## config.mk

```make
export PLATFORM = ihp-sg13g2
export DESIGN_NAME = max7219_frame_scheduler_flat
export DESIGN_NICKNAME = d
export VERILOG_FILES = /design/src/rtl/max7219_frame_scheduler_pkg.sv /design/src/rtl/max7219_frame_scheduler_if.sv /design/src/rtl/max7219_frame_scheduler_spi_pkt_issuer.sv /design/src/rtl/max7219_frame_scheduler.sv /design/src/flat_wrapper.sv
export SDC_FILE = /design/constraint.sdc
export NUM_CORES = 1
export LEC_CHECK = 0
export BUFFER_PORTS_ARGS = -buffer_cell sg13g2_buf_2
export CAP_MARGIN = 25
export CORE_MARGIN = 17
export CORE_UTILIZATION = 35
export CTS_CLUSTER_DIAMETER = 80
export DETAILED_ROUTE_END_ITERATION = 12
export HOLD_SLACK_MARGIN = 0.02
export SYNTH_ARGS = -nofsm -noshare
export SYNTH_HDL_FRONTEND = slang
export SYNTH_HIERARCHICAL = 1
export SYNTH_SLANG_ARGS = --single-unit
export TNS_END_PERCENT = 10
```

## constraint.sdc

```tcl
create_clock -name clk -period 2.17 [get_ports clk]
set_input_delay 0.1085 -clock clk [delete_from_list [all_inputs] [get_ports clk]]
set_output_delay 0.1085 -clock clk [all_outputs]
set_load 0.1 [all_outputs]
```

## src/rtl/max7219_frame_scheduler_pkg.sv

```systemverilog
// Shared definitions for the MAX7219 frame scheduler.
//  - MAX7219 register addresses used by the scheduler
//  - power-up init word table (init_word)
//  - scheduler state encoding and packet-issuer state encoding
package max7219_pkg;

  localparam logic [7:0] REG_DIGIT0    = 8'h01;
  localparam logic [7:0] REG_DECODE    = 8'h09;
  localparam logic [7:0] REG_INTENSITY = 8'h0A;
  localparam logic [7:0] REG_SCANLIM   = 8'h0B;
  localparam logic [7:0] REG_SHUTDOWN  = 8'h0C;
  localparam logic [7:0] REG_TEST      = 8'h0F;

  localparam int INIT_LEN = 5;

  typedef enum logic [1:0] {
    S_INIT   = 2'd0,
    S_IDLE   = 2'd1,
    S_INTENS = 2'd2,
    S_FRAME  = 2'd3
  } sched_state_t;

  typedef enum logic [1:0] {
    P_IDLE  = 2'd0,
    P_ISSUE = 2'd1,
    P_WAIT  = 2'd2,
    P_GAP   = 2'd3
  } pkt_state_t;

  // Power-up sequence: display on, BCD decode on all digits, scan 6 digits,
  // reset intensity, display test off.
  function automatic logic [15:0] init_word(input logic [3:0] idx, input logic [3:0] inten);
    case (idx)
      4'd0:    init_word = {REG_SHUTDOWN, 8'h01};
      4'd1:    init_word = {REG_DECODE, 8'hFF};
      4'd2:    init_word = {REG_SCANLIM, 8'h05};
      4'd3:    init_word = {REG_INTENSITY, 4'h0, inten};
      default: init_word = {REG_TEST, 8'h00};
    endcase
  endfunction

endpackage

```

## src/rtl/max7219_frame_scheduler_if.sv

```systemverilog
// SPI_Master command interface between the scheduler (master) and the
// SPI_Master block (slave).
//  spi_word  : {addr, data} word to shift out
//  spi_cs_n  : low starts/holds a packet
//  spi_ready : SPI_Master idle and able to accept a packet
//  spi_sent  : SPI_Master finished shifting the current word
// Handshake: the master drops spi_cs_n only while spi_ready=1 and keeps
// spi_word stable for as long as spi_cs_n=0; spi_sent=1 ends the packet and
// the master raises spi_cs_n on the following edge.
interface max7219_frame_scheduler_if;
  logic [15:0] spi_word;
  logic        spi_cs_n;
  logic        spi_ready;
  logic        spi_sent;

  modport master (output spi_word, output spi_cs_n, input spi_ready, input spi_sent);
  modport slave  (input spi_word, input spi_cs_n, output spi_ready, output spi_sent);
endinterface

```

## src/rtl/max7219_frame_scheduler_spi_pkt_issuer.sv

```systemverilog
// Single-packet issuer: ISSUE -> WAIT_SENT -> GAP.
//  clk, rst_n : clock, async active-low reset
//  req, word  : one-cycle request with the word to send (accepted in P_IDLE)
//  done       : one-cycle pulse when the trailing gap has elapsed
//  aborted    : valid with done; the packet ended by timeout
//  timeout    : one-cycle pulse at the moment a packet is abandoned
//  pkt_state  : current packet state (debug)
//  spi        : SPI_Master command interface
module spi_pkt_issuer
  import max7219_pkg::*;
#(
  parameter int GAP_CYCLES     = 4,
  parameter int TIMEOUT_CYCLES = 255
) (
  input  logic        clk,
  input  logic        rst_n,
  input  logic        req,
  input  logic [15:0] word,
  output logic        done,
  output logic        aborted,
  output logic        timeout,
  output pkt_state_t  pkt_state,
  max7219_frame_scheduler_if.master spi
);

  localparam int TW = $clog2(TIMEOUT_CYCLES + 1);
  localparam int GW = $clog2(GAP_CYCLES + 1);

  logic [TW-1:0] tmo_cnt;
  logic [GW-1:0] gap_cnt;
  logic [15:0]   word_q;
  logic          abort_q;

  always_ff @(posedge clk or negedge rst_n) begin
    if (!rst_n) begin
      pkt_state    <= P_IDLE;
      spi.spi_cs_n <= 1'b1;
      spi.spi_word <= '0;
      tmo_cnt      <= '0;
      gap_cnt      <= '0;
      word_q       <= '0;
      abort_q      <= 1'b0;
      done         <= 1'b0;
      aborted      <= 1'b0;
      timeout      <= 1'b0;
    end else begin
      done    <= 1'b0;
      aborted <= 1'b0;
      timeout <= 1'b0;
      case (pkt_state)
        P_IDLE: begin
          if (req) begin
            word_q    <= word;
            pkt_state <= P_ISSUE;
          end
        end
        P_ISSUE: begin
          if (spi.spi_ready) begin
            spi.spi_word <= word_q;
            spi.spi_cs_n <= 1'b0;
            tmo_cnt      <= '0;
            abort_q      <= 1'b0;
            pkt_state    <= P_WAIT;
          end
        end
        P_WAIT: begin
          // tmo_cnt holds the number of edges already spent with cs_n low,
          // so cs_n rises exactly TIMEOUT_CYCLES cycles after it fell.
          if (spi.spi_sent) begin
            spi.spi_cs_n <= 1'b1;
            gap_cnt      <= '0;
            pkt_state    <= P_GAP;
          end else if (tmo_cnt == TW'(TIMEOUT_CYCLES - 1)) begin
            spi.spi_cs_n <= 1'b1;
            timeout      <= 1'b1;
            abort_q      <= 1'b1;
            gap_cnt      <= '0;
            pkt_state    <= P_GAP;
          end else begin
            tmo_cnt <= tmo_cnt + TW'(1);
          end
        end
        P_GAP: begin
          if (gap_cnt == GW'(GAP_CYCLES - 1)) begin
            done      <= 1'b1;
            aborted   <= abort_q;
            pkt_state <= P_IDLE;
          end else begin
            gap_cnt <= gap_cnt + GW'(1);
          end
        end
        default: pkt_state <= P_IDLE;
      endcase
    end
  end

endmodule

```

## src/rtl/max7219_frame_scheduler.sv

```systemverilog
// MAX7219 frame scheduler: arbitrates the SPI_Master between the power-up
// init list, pending intensity writes and digit frames.
//  clk, rst_n     : clock, async active-low reset
//  tick           : frame request strobe
//  disp_ena       : frames allowed when 1
//  digits,dp_mask : BCD digits and decimal points, snapshotted at frame start
//  intensity(_wr) : brightness value and its write strobe
//  spi            : SPI_Master command interface (master side)
//  init_done      : init list completed
//  busy           : packet/frame in progress or work pending
//  overrun_cnt    : saturating count of dropped ticks
//  timeout_err    : sticky packet timeout flag
//  state_dbg, pkt_state_dbg : scheduler and packet states (debug)
module max7219_frame_scheduler
  import max7219_pkg::*;
#(
  parameter int         NUM_DIGITS     = 6,
  parameter int         GAP_CYCLES     = 4,
  parameter int         TIMEOUT_CYCLES = 255,
  parameter logic [3:0] INTENSITY_RST  = 4'h8
) (
  input  logic                    clk,
  input  logic                    rst_n,
  input  logic                    tick,
  input  logic                    disp_ena,
  input  logic [4*NUM_DIGITS-1:0] digits,
  input  logic [NUM_DIGITS-1:0]   dp_mask,
  input  logic [3:0]              intensity,
  input  logic                    intensity_wr,
  max7219_frame_scheduler_if.master spi,
  output logic                    init_done,
  output logic                    busy,
  output logic [7:0]              overrun_cnt,
  output logic                    timeout_err,
  output sched_state_t            state_dbg,
  output pkt_state_t              pkt_state_dbg
);

  sched_state_t            state;
  logic [3:0]              idx;
  logic                    pkt_active;
  logic                    pkt_req;
  logic [15:0]             pkt_req_word;
  logic                    pkt_done;
  logic                    pkt_aborted;
  logic                    pkt_timeout;
  logic                    frame_pend;
  logic                    int_pend;
  logic [3:0]              int_val;
  logic [4*NUM_DIGITS-1:0] snap_digits;
  logic [NUM_DIGITS-1:0]   snap_dp;

  logic        frame_trig;
  logic        idle_free;
  logic        take_pend;
  logic        take_tick;
  logic [3:0]  cur_digit;
  logic        cur_dp;
  logic [15:0] next_word;

  assign state_dbg  = state;
  assign frame_trig = tick & disp_ena & init_done;
  assign idle_free  = (state == S_IDLE) && !int_pend;
  // A queued frame is taken first; a fresh tick only starts a frame directly
  // when nothing else is queued or arriving, so a same-cycle intensity write wins.
  assign take_pend  = idle_free && frame_pend && disp_ena;
  assign take_tick  = idle_free && !frame_pend && frame_trig && !intensity_wr;

  always_comb begin
    cur_digit = '0;
    cur_dp    = 1'b0;
    for (int i = 0; i < NUM_DIGITS; i++) begin
      if (idx == 4'(i)) begin
        cur_digit = snap_digits[4*i +: 4];
        cur_dp    = snap_dp[i];
      end
    end
    next_word = '0;
    case (state)
      S_INIT:  next_word = init_word(idx, INTENSITY_RST);
      S_FRAME: next_word = {REG_DIGIT0 + {4'h0, idx}, cur_dp, 3'b000, cur_digit};
      default: next_word = {REG_INTENSITY, 4'h0, int_val};
    endcase
  end

  spi_pkt_issuer #(
    .GAP_CYCLES    (GAP_CYCLES),
    .TIMEOUT_CYCLES(TIMEOUT_CYCLES)
  ) u_issuer (
    .clk      (clk),
    .rst_n    (rst_n),
    .req      (pkt_req),
    .word     (pkt_req_word),
    .done     (pkt_done),
    .aborted  (pkt_aborted),
    .timeout  (pkt_timeout),
    .pkt_state(pkt_state_dbg),
    .spi      (spi)
  );

  always_ff @(posedge clk or negedge rst_n) begin
    if (!rst_n) begin
      state        <= S_INIT;
      idx          <= '0;
      pkt_active   <= 1'b0;
      pkt_req      <= 1'b0;
      pkt_req_word <= '0;
      frame_pend   <= 1'b0;
      int_pend     <= 1'b0;
      int_val      <= '0;
      snap_digits  <= '0;
      snap_dp      <= '0;
      init_done    <= 1'b0;
      busy         <= 1'b0;
      overrun_cnt  <= '0;
      timeout_err  <= 1'b0;
    end else begin
      pkt_req <= 1'b0;
      busy    <= (state != S_IDLE) || int_pend || frame_pend;
      if (pkt_timeout) timeout_err <= 1'b1;
      if (pkt_done) pkt_active <= 1'b0;

      case (state)
        S_INIT: begin
          if (!pkt_active) begin
            pkt_req      <= 1'b1;
            pkt_req_word <= next_word;
            pkt_active   <= 1'b1;
          end else if (pkt_done) begin
            if (pkt_aborted) begin
              idx <= '0;
            end else if (idx == 4'(INIT_LEN - 1)) begin
              idx       <= '0;
              init_done <= 1'b1;
              state     <= S_IDLE;
            end else begin
              idx <= idx + 4'd1;
            end
          end
        end
        S_IDLE: begin
          if (int_pend) begin
            pkt_req      <= 1'b1;
            pkt_req_word <= {REG_INTENSITY, 4'h0, int_val};
            pkt_active   <= 1'b1;
            int_pend     <= 1'b0;
            state        <= S_INTENS;
          end else if (take_pend || take_tick) begin
            snap_digits <= digits;
            snap_dp     <= dp_mask;
            idx         <= '0;
            state       <= S_FRAME;
          end
        end
        S_INTENS: begin
          if (pkt_done) state <= S_IDLE;
        end
        S_FRAME: begin
          if (!pkt_active) begin
            pkt_req      <= 1'b1;
            pkt_req_word <= next_word;
            pkt_active   <= 1'b1;
          end else if (pkt_done) begin
            if (pkt_aborted || idx == 4'(NUM_DIGITS - 1)) begin
              idx   <= '0;
              state <= S_IDLE;
            end else begin
              idx <= idx + 4'd1;
            end
          end
        end
        default: state <= S_INIT;
      endcase

      // Written after the IDLE branch so a write in the consuming cycle re-arms.
      if (intensity_wr) begin
        int_pend <= 1'b1;
        int_val  <= intensity;
      end

      // One-deep frame queue; a tick that finds it still full is dropped.
      if (frame_trig && !take_tick) begin
        if (frame_pend && !take_pend) begin
          if (overrun_cnt != 8'hFF) overrun_cnt <= overrun_cnt + 8'd1;
        end else begin
          frame_pend <= 1'b1;
        end
      end else if (take_pend) begin
        frame_pend <= 1'b0;
      end
      if (!disp_ena) frame_pend <= 1'b0;
    end
  end

endmodule

```

## src/flat_wrapper.sv

```systemverilog
// flat-port wrapper written by rule: the top's interface ports become plain ports
module max7219_frame_scheduler_flat import max7219_pkg::*;
#(
  parameter int         NUM_DIGITS     = 6,
  parameter int         GAP_CYCLES     = 4,
  parameter int         TIMEOUT_CYCLES = 255,
  parameter logic [3:0] INTENSITY_RST  = 4'h8
)
  (clk, rst_n, tick, disp_ena, digits, dp_mask, intensity, intensity_wr, init_done, busy, overrun_cnt, timeout_err, state_dbg, pkt_state_dbg, spi_spi_word, spi_spi_cs_n, spi_spi_ready, spi_spi_sent);
  max7219_frame_scheduler_if spi_i ();
  input  logic clk;
  input  logic rst_n;
  input  logic tick;
  input  logic disp_ena;
  input  logic [4*NUM_DIGITS-1:0] digits;
  input  logic [NUM_DIGITS-1:0] dp_mask;
  input  logic [3:0] intensity;
  input  logic intensity_wr;
  output logic init_done;
  output logic busy;
  output logic [7:0] overrun_cnt;
  output logic timeout_err;
  output sched_state_t state_dbg;
  output pkt_state_t pkt_state_dbg;
  output wire logic [$bits(spi_i.spi_word)-1:0] spi_spi_word;
  output wire logic [$bits(spi_i.spi_cs_n)-1:0] spi_spi_cs_n;
  input wire logic [$bits(spi_i.spi_ready)-1:0] spi_spi_ready;
  input wire logic [$bits(spi_i.spi_sent)-1:0] spi_spi_sent;
  assign spi_spi_word = spi_i.spi_word;
  assign spi_spi_cs_n = spi_i.spi_cs_n;
  assign spi_i.spi_ready = spi_spi_ready;
  assign spi_i.spi_sent = spi_spi_sent;
  max7219_frame_scheduler #(.NUM_DIGITS(NUM_DIGITS), .GAP_CYCLES(GAP_CYCLES), .TIMEOUT_CYCLES(TIMEOUT_CYCLES), .INTENSITY_RST(INTENSITY_RST)) u_core (.clk(clk), .rst_n(rst_n), .tick(tick), .disp_ena(disp_ena), .digits(digits), .dp_mask(dp_mask), .intensity(intensity), .intensity_wr(intensity_wr), .spi(spi_i), .init_done(init_done), .busy(busy), .overrun_cnt(overrun_cnt), .timeout_err(timeout_err), .state_dbg(state_dbg), .pkt_state_dbg(pkt_state_dbg));
endmodule
```

==> run_results.csv, run 1 <==
group,metric,value,unit
yosys,yosysWarnings,5,
sta,tightestPinTransition,0.274,ns
layout,fin_area,12800,um2
clock_tree,cts_max_level,5,
route,wl_per_cell,26.5,um
global_routing,grt_max_degree,17,
global_routing,grt_pass1_vias,4380,
layout,final_util,0.471,
yosys,ys_ff_latch,116,
yosys,ys.flop_type,"dfrbpq_1",
min_path,hold_end,"u_core/u_issuer/spi.spi_cs_n",
route,drt-pass1-iter-count,4,
min_path,min_path_type,"primary input to flop",
power_and_ir_drop,powerDensity,696,nW/um2
route,drc_errors,0,
worst_setup_path,crit_type,"flop to flop",
min_path,holdPathStages,4,
sta,setup_viol,0,
sta,maxSlewHeadroom,0.891,
global_routing,grt-ovfl-total,0,
worst_setup_path,cpPeakStageDelay,0.23,ns
worst_setup_path,r2r_setup_slack,0.79,ns
global_routing,antenna_found_initial,0,
global_routing,grt_pass1_wl,28900,um
sta,final_hold_viol_count,0,
sta,timing.final.crit_share,0.636,
yosys,yosysSeqAreaShare,0.578,
worst_setup_path,critPathMaxFanout,8,
sta,rsz0062_at_grt,"false",
floorplanning,ios,73,
worst_setup_path,crit_top_cell,"buf_1",
place,dp_hpwl,13200,um
min_path,holdCritStartpoint,"spi_spi_ready",
worst_setup_path,critPathArrivalTime,1.61,ns
power_and_ir_drop,ir_drop,0.00529,V
place,dpl-instance-area,10500,um2
clock_tree,cts-buffers-inserted,49,
yosys,synth_cell_type_count,38,
sta,setup_slack,0.791,ns
place,io_buffers,72,
power_and_ir_drop,power.leakage,1010,nW
route,via_count,4134,
clock_tree,cts.sinks,116,
worst_setup_path,timing.rr.end,"u_core/pkt_req_word[2]",
clock_tree,cts_tree,"done",
worst_setup_path,crit_family,"simple AND/OR/NAND/NOR gates",
layout,nets,709,
worst_setup_path,critPathSlowestCell,"nand2_1",
floorplanning,chipHeight,202,um
worst_setup_path,end_kind,"flop",
clock_tree,clk_latency,0.37,ns
sta,drv_fanout,1,
flow_run,max_cap_violations,0,
route,routed_via_density,6.10,
sta,skew,0.0127,ns
place,gp_congestion,0.516,
clock_tree,root_buffer,"buf_8",
sta,maxSlewViolCount,0,
sta,fin_crit,1.38,ns
floorplanning,tap_cells,0,
floorplanning,die_area,40700,um2
worst_setup_path,startpoint_type,"flop",
worst_setup_path,r2r-start,"u_core/state_dbg[0]",
sta,whs,0.0692,ns
floorplanning,rows,43,
place,pre_cts_slack,0.829,ns
floorplanning,start_util,0.362,
worst_setup_path,crit_path_start,"u_core/state_dbg[0]",
sta,final.setup.tns,0,ns
worst_setup_path,required,2.40,ns
route,drtIter0Drc,240,
yosys,netlist_area,9830,um2
sta,max_clock_freq,0.725,GHz
clock_tree,cts_setup_buffers,0,
clock_tree,clock_path_buffers,3,
outcome,status,"complete, but fails checks",
worst_setup_path,cp.depth,7,
layout,drive_gt1_frac,0.204,
worst_setup_path,path_cells,"buf_1 > buf_1 > nand2_1 > nor2_1 > nand3b_1 > and3_1 > a22oi_1",
floorplanning,core,27200,um2
layout,areaGrowthSynthToFinish,30.0,%
layout,num_antenna_cells,0,
outcome,violations,"max-fanout violations",
yosys,synthCells,477,
worst_setup_path,critPathBufInv,2,
yosys,syn_avg_cell_area,20.6,um2
floorplanning,die_w,202,um
route,wirelength,18000,um
worst_setup_path,r2r_cells,7,
global_routing,track_usage,0.0604,
route,postRouteAntennaNets,0,
clock_tree,clk_pin_slew_worst_paths,0.03,ns
[per-layer routing]
metal | GRT usage | share of wire | vias up | wire (um)
Metal4 | 0.000217 | 0.029 | 0 | 522
Metal1 | - | - | 2173 | -
Metal5 | 0 | 0 | - | 0
Metal3 | 0.0995 | 0.46 | 92 | 8300
Metal2 | 0.147 | 0.51 | 1869 | 9130
[cells in the mapped netlist, types with 7 or more instances]
library cell	count	area share
dfrbpq_1	116	0.58
mux2_1	63	0.12
o21ai_1	33	0.030
nand2_1	31	0.023
a21oi_1	25	0.023
inv_1	25	0.014
nor2_1	19	0.014
a22oi_1	17	0.019
nand3_1	16	0.015
nor3_1	12	0.011
nor2b_1	11	0.010
a21o_1	10	0.013
nand2b_1	8	0.0074
xnor2_1	8	0.012
mux2_2	7	0.014
or2_1	7	0.0065
[cells in the final DEF (no fill, tap or decap), types with 10 or more instances in the layout]
| master | instances |
|---|---|
| buf_16 | 16 |
| nor2_1 | 19 |
| a21o_1 | 10 |
| mux2_1 | 63 |
| buf_1 | 44 |
| nand2_1 | 31 |
| nor3_1 | 12 |
| nand3_1 | 16 |
| dfrbpq_1 | 116 |
| dlygate4sd3_1 | 43 |
| inv_1 | 37 |
| o21ai_1 | 33 |
| a22oi_1 | 17 |
| a21oi_1 | 25 |
| nor2b_1 | 11 |
| buf_2 | 73 |
| buf_8 | 33 |
[worst max-delay path by stage]
stage	end	slack [ns]
after global placement	u_core/snap_digits[2]	0.88
final	u_core/pkt_req_word[2]	0.79
after detailed placement	u_core/pkt_req_word[2]	0.83
after CTS	u_core/snap_digits[0]	0.80
after floorplan	u_core/idx[1]	0.82
after global routing	u_core/snap_digits[0]	0.67
[power breakdown]
group	switching (mW)	internal (mW)
Sequential	0.236	3.58
Clock	0.861	2.20
Combinational	1.30	0.717
Total	2.40	6.49
[layout make-up]
type	count	area [um2]
inverters	25	136
flip-flops and latches	116	5680
clock buffers	49	1500
fillers	1511	14400
repair buffers	160	1680
tie cells	3	21.8
multi-input cells	313	3690
clock inverters	12	65.3
[flip-flops by register name, summed over array words and instances (netlist names), 2 cells and up]
name,cells
u_core/overrun_cnt,8
u_core/snap_dp,6
u_core/u_issuer/word_q,16
u_core/state_dbg,2
u_core/u_issuer/pkt_state,2
u_core/snap_digits,24
u_core/pkt_req_word,11
u_core/idx,4
u_core/int_val,4
u_core/u_issuer/tmo_cnt,8
u_core/u_issuer/spi.spi_word,16
u_core/u_issuer/gap_cnt,3
[repair_timing]
item / 4_1_cts / 5_1_grt
gates resized for setup: 0 / 0
hold endpoints to repair: 38 / 0
hold buffers: 43 / 0
[per-stage QoR]
stage / power, mW / std cells
floorplan: 5.40 / 479
global placement: 5.77 / 574
detailed placement: 5.80 / 574
CTS: 8.94 / 678
global route: 9.27 / 678
finish: 8.90 / 678
[cell families (layout without fill, tap and decap cells)]
group                     Yosys count  in the layout  synth area share
AOI/OAI and AO/OA                  91             91            0.0940
xor gates and xnor gates           11             11            0.0162
buffers and inverters              47            246            0.0461
DFF                               116            116             0.578
muxes                              70             70             0.130
other                               1              3          0.000738
and+or+nand+nor                   141            141             0.135
[worst register-to-register path, stage by stage (launching register included)]
cell,delay (ns)
dfrbpq_1,0.18
buf_1,0.17
buf_1,0.20
nand2_1,0.23
nor2_1,0.15
nand3b_1,0.13
and3_1,0.11
a22oi_1,0.06
No activity file was read; power rests on OpenSTA's default activity.
==> run 2, diff against run 1 <==
==> constraint.sdc (replaced) <==
create_clock -name clk -period 1.1 [get_ports clk]
set_input_delay 0.055 -clock clk [delete_from_list [all_inputs] [get_ports clk]]
set_output_delay 0.055 -clock clk [all_outputs]
set_load 0.1 [all_outputs]
==> run 2 against run 1 <==
  * The flow still finishes with violations (max-fanout violations)
  * Clock power increased by 96%
  * Via count up 3.2%
  * Fmax is 26% higher
  * Count of clock-buffer cells in the layout stayed put
  * Critical endpoint is now u_core/idx[0]
  * Highest routed layer unchanged
==> run_results.csv, run 2 (same netlist as run 1, synthesis figures left out) <==
group,metric,value,unit
route,postRouteAntennaNets,0,
min_path,min_path_type,"primary input to flop",
clock_tree,cts_tree,"done",
clock_tree,cts_max_level,5,
clock_tree,clk_pin_slew_worst_paths,0.02,ns
worst_setup_path,critPathMaxFanout,8,
layout,reg.largest.list,"u_core/snap_digits (24), u_core/u_issuer/spi.spi_word (16), u_core/u_issuer/word_q (16)",
place,io_buffers,72,
power_and_ir_drop,total_power,17.8,mW
sta,final_hold_viol_count,0,
route,routed_via_density,6.01,
layout,nets,741,
place,pre_cts_slack,-0.0555,ns
layout,drive_gt1_frac,0.255,
clock_tree,root_buffer,"buf_8",
clock_tree,clk_latency,0.36,ns
layout,layout_common_cells,"dfrbpq_1, buf_2, mux2_1",
floorplanning,chipHeight,202,um
clock_tree,cts.sinks,116,
floorplanning,core,27200,um2
floorplanning,tap_cells,0,
route,drtIter0Drc,193,
layout,multi_input_area,3720,um2
outcome,status,"complete, but fails checks",
sta,max_clock_freq,0.916,GHz
sta,setup_slack,0.00829,ns
layout,final-seq-area,5700,um2
floorplanning,die_w,202,um
sta,setup_viol,0,
floorplanning,rows,43,
worst_setup_path,required,1.34,ns
route,drt-pass1-iter-count,4,
route,drc_errors,0,
sta,skew,0.00374,ns
layout,final_common_cell,"dfrbpq_1",
power_and_ir_drop,powerDensity,1360,nW/um2
sta,drv_fanout,1,
global_routing,grt_pass1_wl,28900,um
sta,rsz0062_at_grt,"true",
layout,num_antenna_cells,0,
power_and_ir_drop,ir_drop,0.0151,V
global_routing,grt-ovfl-total,0,
global_routing,grt_max_degree,17,
worst_setup_path,crit_type,"flop to flop",
outcome,violations,"max-fanout violations",
layout,areaGrowthSynthToFinish,33.3,%
place,dp_hpwl,13400,um
flow_run,max_cap_violations,0,
worst_setup_path,end_kind,"flop",
layout,final_util,0.483,
power_and_ir_drop,power.leakage,986,nW
layout,nFillCells,1510,
layout,largest-register,"u_core/snap_digits",
global_routing,antenna_found_initial,0,
place,gp_congestion,0.499,
sta,fin_crit,1.09,ns
clock_tree,clock_path_buffers,3,
floorplanning,ios,73,
place,dpl-instance-area,10800,um2
route,wirelength,18100,um
sta,maxSlewHeadroom,0.904,
worst_setup_path,critPathArrivalTime,1.33,ns
worst_setup_path,r2r_cells,7,
route,via_count,4266,
floorplanning,start_util,0.362,
route,wl_per_cell,25.5,um
layout,largest_register_ffs,24,
min_path,holdPathStages,3,
clock_tree,cts-buffers-inserted,49,
sta,timing.final.crit_share,0.992,
global_routing,track_usage,0.0603,
sta,tightestPinTransition,0.241,ns
worst_setup_path,startpoint_type,"flop",
sta,maxSlewViolCount,0,
global_routing,grt_pass1_vias,4497,
floorplanning,die_area,40700,um2
layout,fin_area,13100,um2
[run 2: changes by cell type in the layout (fill, tap and decap cells not counted), sizes merged]
| cell | delta |
|---|---|
| buf | +38 |
| dlygate4sd3 | -6 |
[run 2: layout make-up]
cell class	count	area share
timing repair buffer	192	0.150
tie	3	0.00166
multi-input combinational	313	0.284
clock buffer	49	0.115
clock inverter	12	0.00498
sequential	116	0.435
inverter	25	0.0104
[run 2: worst max-delay path: stages (launching register included)]
cell,delay [ns]
dfrbpq_2,0.24
nand2b_2,0.10
nor3_2,0.11
buf_1,0.11
a22oi_1,0.12
buf_2,0.13
o21ai_1,0.10
o21ai_1,0.07
[run 2: layer usage]
metal	share of wire	global-route usage	up-vias	wire length, um
Metal4	0.014	0	0	259
Metal3	0.45	0.0984	72	8200
Metal5	0	0	-	0
Metal1	-	-	2245	-
Metal2	0.53	0.148	1949	9630
[run 2: stage by stage]
step / cells / hold slack [ns] / setup TNS [ns]
floorplan: 479 / 0.152 / -0.334
global placement: 600 / 0.247 / -0.00584
detailed placement: 601 / 0.248 / -0.160
CTS: 699 / 0.0469 / 0
global route: 710 / 0.0483 / -0.267
finish: 710 / 0.0605 / 0
[run 2: final timing paths]
check,start,endpoint,slack (ns)
max in group asynchronous,rst_n,u_core/snap_digits[19],0.66
min in group asynchronous,rst_n,u_core/pkt_req_word[9],0.09
setup / recovery,u_core/state_dbg[0],u_core/idx[0],0.008
hold / removal,intensity_wr,u_core/int_pend,0.06
hold reg to reg,u_core/u_issuer/abort_q,u_core/u_issuer/aborted,0.27
setup reg to reg,u_core/state_dbg[0],u_core/idx[0],0.008
[run 2: power breakdown]
group	total, mW	switching [mW]	internal, mW
Sequential	7.58	0.498	7.08
Clock	6.00	1.67	4.33
Combinational	4.26	2.65	1.61
Total	17.8	4.82	13.0
[run 2: what timing repair did]
action	CTS	global route
setup buffers	0	11
hold endpoints to repair	40	0
pin swaps	1	6
setup endpoints to repair	12	29
resized for setup	2	11
hold buffers	37	0
==> run 3, diff against run 2 <==
--- a/config.mk
+++ b/config.mk
@@ -7,11 +7,15 @@
 export LEC_CHECK = 0
 export BUFFER_PORTS_ARGS = -buffer_cell sg13g2_buf_2
 export CAP_MARGIN = 25
+export CELL_PAD_IN_SITES_DETAIL_PLACEMENT = 0
+export CELL_PAD_IN_SITES_GLOBAL_PLACEMENT = 1
 export CORE_MARGIN = 17
 export CORE_UTILIZATION = 35
 export CTS_CLUSTER_DIAMETER = 80
 export DETAILED_ROUTE_END_ITERATION = 12
 export HOLD_SLACK_MARGIN = 0.02
+export PLACE_DENSITY_LB_ADDON = 0.1
+export SKIP_LAST_GASP = 1
 export SYNTH_ARGS = -nofsm -noshare
 export SYNTH_HDL_FRONTEND = slang
 export SYNTH_HIERARCHICAL = 1
==> constraint.sdc (replaced) <==
create_clock -name clk -period 1.1 [get_ports clk]
set_input_delay 0 -clock clk [delete_from_list [all_inputs] [get_ports clk]]
set_output_delay 0 -clock clk [all_outputs]
set_load 0.1 [all_outputs]
==> run 3 against run 2 <==
  * The flow still finishes with violations (max-fanout violations)
  * Combinational power is 4% higher
  * Critical endpoint is now u_core/snap_dp[1]
  * Sequential cell count unchanged
  * Fmax up 3.3%
  * Total power is 0.89% higher
  * Via count fell by 1.9%
  * Count of clock-buffer cells in the layout is 2 higher
  * Non-clock buffer count rose by 11
  * Cell area grew 1.9%
==> run_results.csv, run 3 (same netlist as run 1, synthesis figures left out) <==
group,metric,value,unit
route,wl_per_cell,25.9,um
sta,whs,0.178,ns
floorplanning,rows,43,
global_routing,track_usage,0.0632,
worst_setup_path,end_kind,"flop",
route,routed_via_density,5.79,
sta,rsz0062_at_grt,"true",
route,drtIter0Drc,167,
clock_tree,cts_tree,"done",
flow_run,max_cap_violations,0,
route,via_count,4185,
route,wirelength,18700,um
route,wl_metal4,268,um
clock_tree,cts-buffers-inserted,49,
worst_setup_path,critPathMaxFanout,8,
sta,tightestPinTransition,0.270,ns
power_and_ir_drop,ir_drop,0.0157,V
clock_tree,clock_path_buffers,3,
worst_setup_path,critPathArrivalTime,1.31,ns
layout,fin_area,13400,um2
sta,maxSlewViolCount,0,
global_routing,grt_max_degree,17,
layout,largest_register_ffs,24,
floorplanning,die_w,202,um
global_routing,grt_pass1_wl,29900,um
place,dpl-instance-area,10900,um2
sta,timing.final.crit_share,0.961,
layout,nets,752,
worst_setup_path,required,1.35,ns
clock_tree,clk_latency,0.38,ns
place,dp_hpwl,13900,um
floorplanning,tap_cells,0,
route,metal2_length,9960,um
route,postRouteAntennaNets,0,
floorplanning,ios,73,
floorplanning,die_area,40700,um2
outcome,status,"complete, but fails checks",
floorplanning,chipHeight,202,um
layout,reg.largest.list,"u_core/snap_digits (24), u_core/u_issuer/spi.spi_word (16), u_core/u_issuer/word_q (16)",
clock_tree,root_buffer,"buf_8",
global_routing,antenna_found_initial,0,
floorplanning,core,27200,um2
layout,drive_gt1_frac,0.249,
global_routing,grt-ovfl-total,0,
sta,skew,0.0183,ns
layout,num_antenna_cells,0,
clock_tree,cts_max_level,5,
place,gp_congestion,0.509,
power_and_ir_drop,powerDensity,1350,nW/um2
sta,drv_fanout,1,
layout,layout_common_cells,"dfrbpq_1, buf_2, buf_1, mux2_1, dlygate4sd3_1",
worst_setup_path,startpoint_type,"flop",
clock_tree,cts.sinks,116,
sta,setup_viol,0,
route,drc_errors,0,
layout,largest-register,"u_core/snap_digits",
sta,final_hold_viol_count,0,
sta,maxSlewHeadroom,0.892,
global_routing,grt_pass1_vias,4609,
layout,final_common_cell,"dfrbpq_1",
place,io_buffers,72,
clock_tree,clk_pin_slew_worst_paths,0.02,ns
floorplanning,start_util,0.362,
sta,max_clock_freq,0.946,GHz
worst_setup_path,crit_type,"flop to flop",
sta,fin_crit,1.06,ns
route,drt-pass1-iter-count,4,
layout,areaGrowthSynthToFinish,35.8,%
sta,final.setup.tns,0,ns
outcome,violations,"max-fanout violations",
min_path,min_path_type,"primary input to flop",
power_and_ir_drop,power.leakage,967,nW
route,wl_metal3,8470,um
run 3: repair_timing:
action	CTS	global route
setup buffers	0	5
pin swaps	0	6
endpoints found under the setup margin	2	26
hold endpoints to repair	54	0
resized for setup	2	14
hold buffers	44	0
run 3: routing by layer:
| layer | track usage | part of all wire | vias to the layer above |
|---|---|---|---|
| Metal1 | - | - | 2260 |
| Metal3 | 0.105 | 0.45 | 42 |
| Metal4 | 0.00174 | 0.014 | 0 |
| Metal2 | 0.151 | 0.53 | 1883 |
| Metal5 | 0 | 0 | - |
run 3: final timing paths:
| kind | from | endpoint | slack [ns] | cells after the start |
|---|---|---|---|---|
| min in group asynchronous | rst_n | u_core/snap_digits[23] | 0.29 | 3 |
| worst min register to register | u_core/u_issuer/gap_cnt[2] | u_core/u_issuer/gap_cnt[2] | 0.28 | 2 |
| worst min-delay path | digits[16] | u_core/snap_digits[16] | 0.18 | 3 |
| max in group asynchronous | rst_n | u_core/u_issuer/tmo_cnt[0] | 0.45 | 4 |
| worst max register to register | u_core/state_dbg[1] | u_core/snap_dp[1] | 0.04 | 6 |
| worst max-delay path | u_core/state_dbg[1] | u_core/snap_dp[1] | 0.04 | 6 |
run 3: critical path, cell delays in order (launching register included):
cell,delay (ns)
dfrbpq_2,0.19
nand2b_2,0.15
nor3_2,0.12
nand2_1,0.08
buf_4,0.11
buf_2,0.14
mux2_1,0.16
run 3: cell type report:
type,instances,area (um2)
sequential,116,5700
tie,3,21.8
timing repair buffer,203,2200
fill,1550,13800
clock buffer,51,1520
inverter,25,138
clock inverter,12,65.3
multi-input combinational,313,3710
run 3: where the power goes:
group	internal (mW)	switching, mW	total [mW]
Clock	4.35	1.65	6.00
Combinational	1.77	2.66	4.43
Sequential	7.09	0.486	7.57
Total	13.2	4.80	18.0
run 3: stage by stage:
| stage | worst slack, ns | utilization | std cells | power, mW |
|---|---|---|---|---|
| floorplan | -0.0352 | - | 479 | 10.7 |
| global placement | 0.0167 | 0.403 | 611 | 11.8 |
| detailed placement | 0.0222 | 0.403 | 611 | 11.8 |
| CTS | -0.00299 | 0.489 | 718 | 18.0 |
| global route | -0.0173 | 0.492 | 723 | 18.8 |
| finish | 0.0427 | 0.492 | 723 | 18.0 |
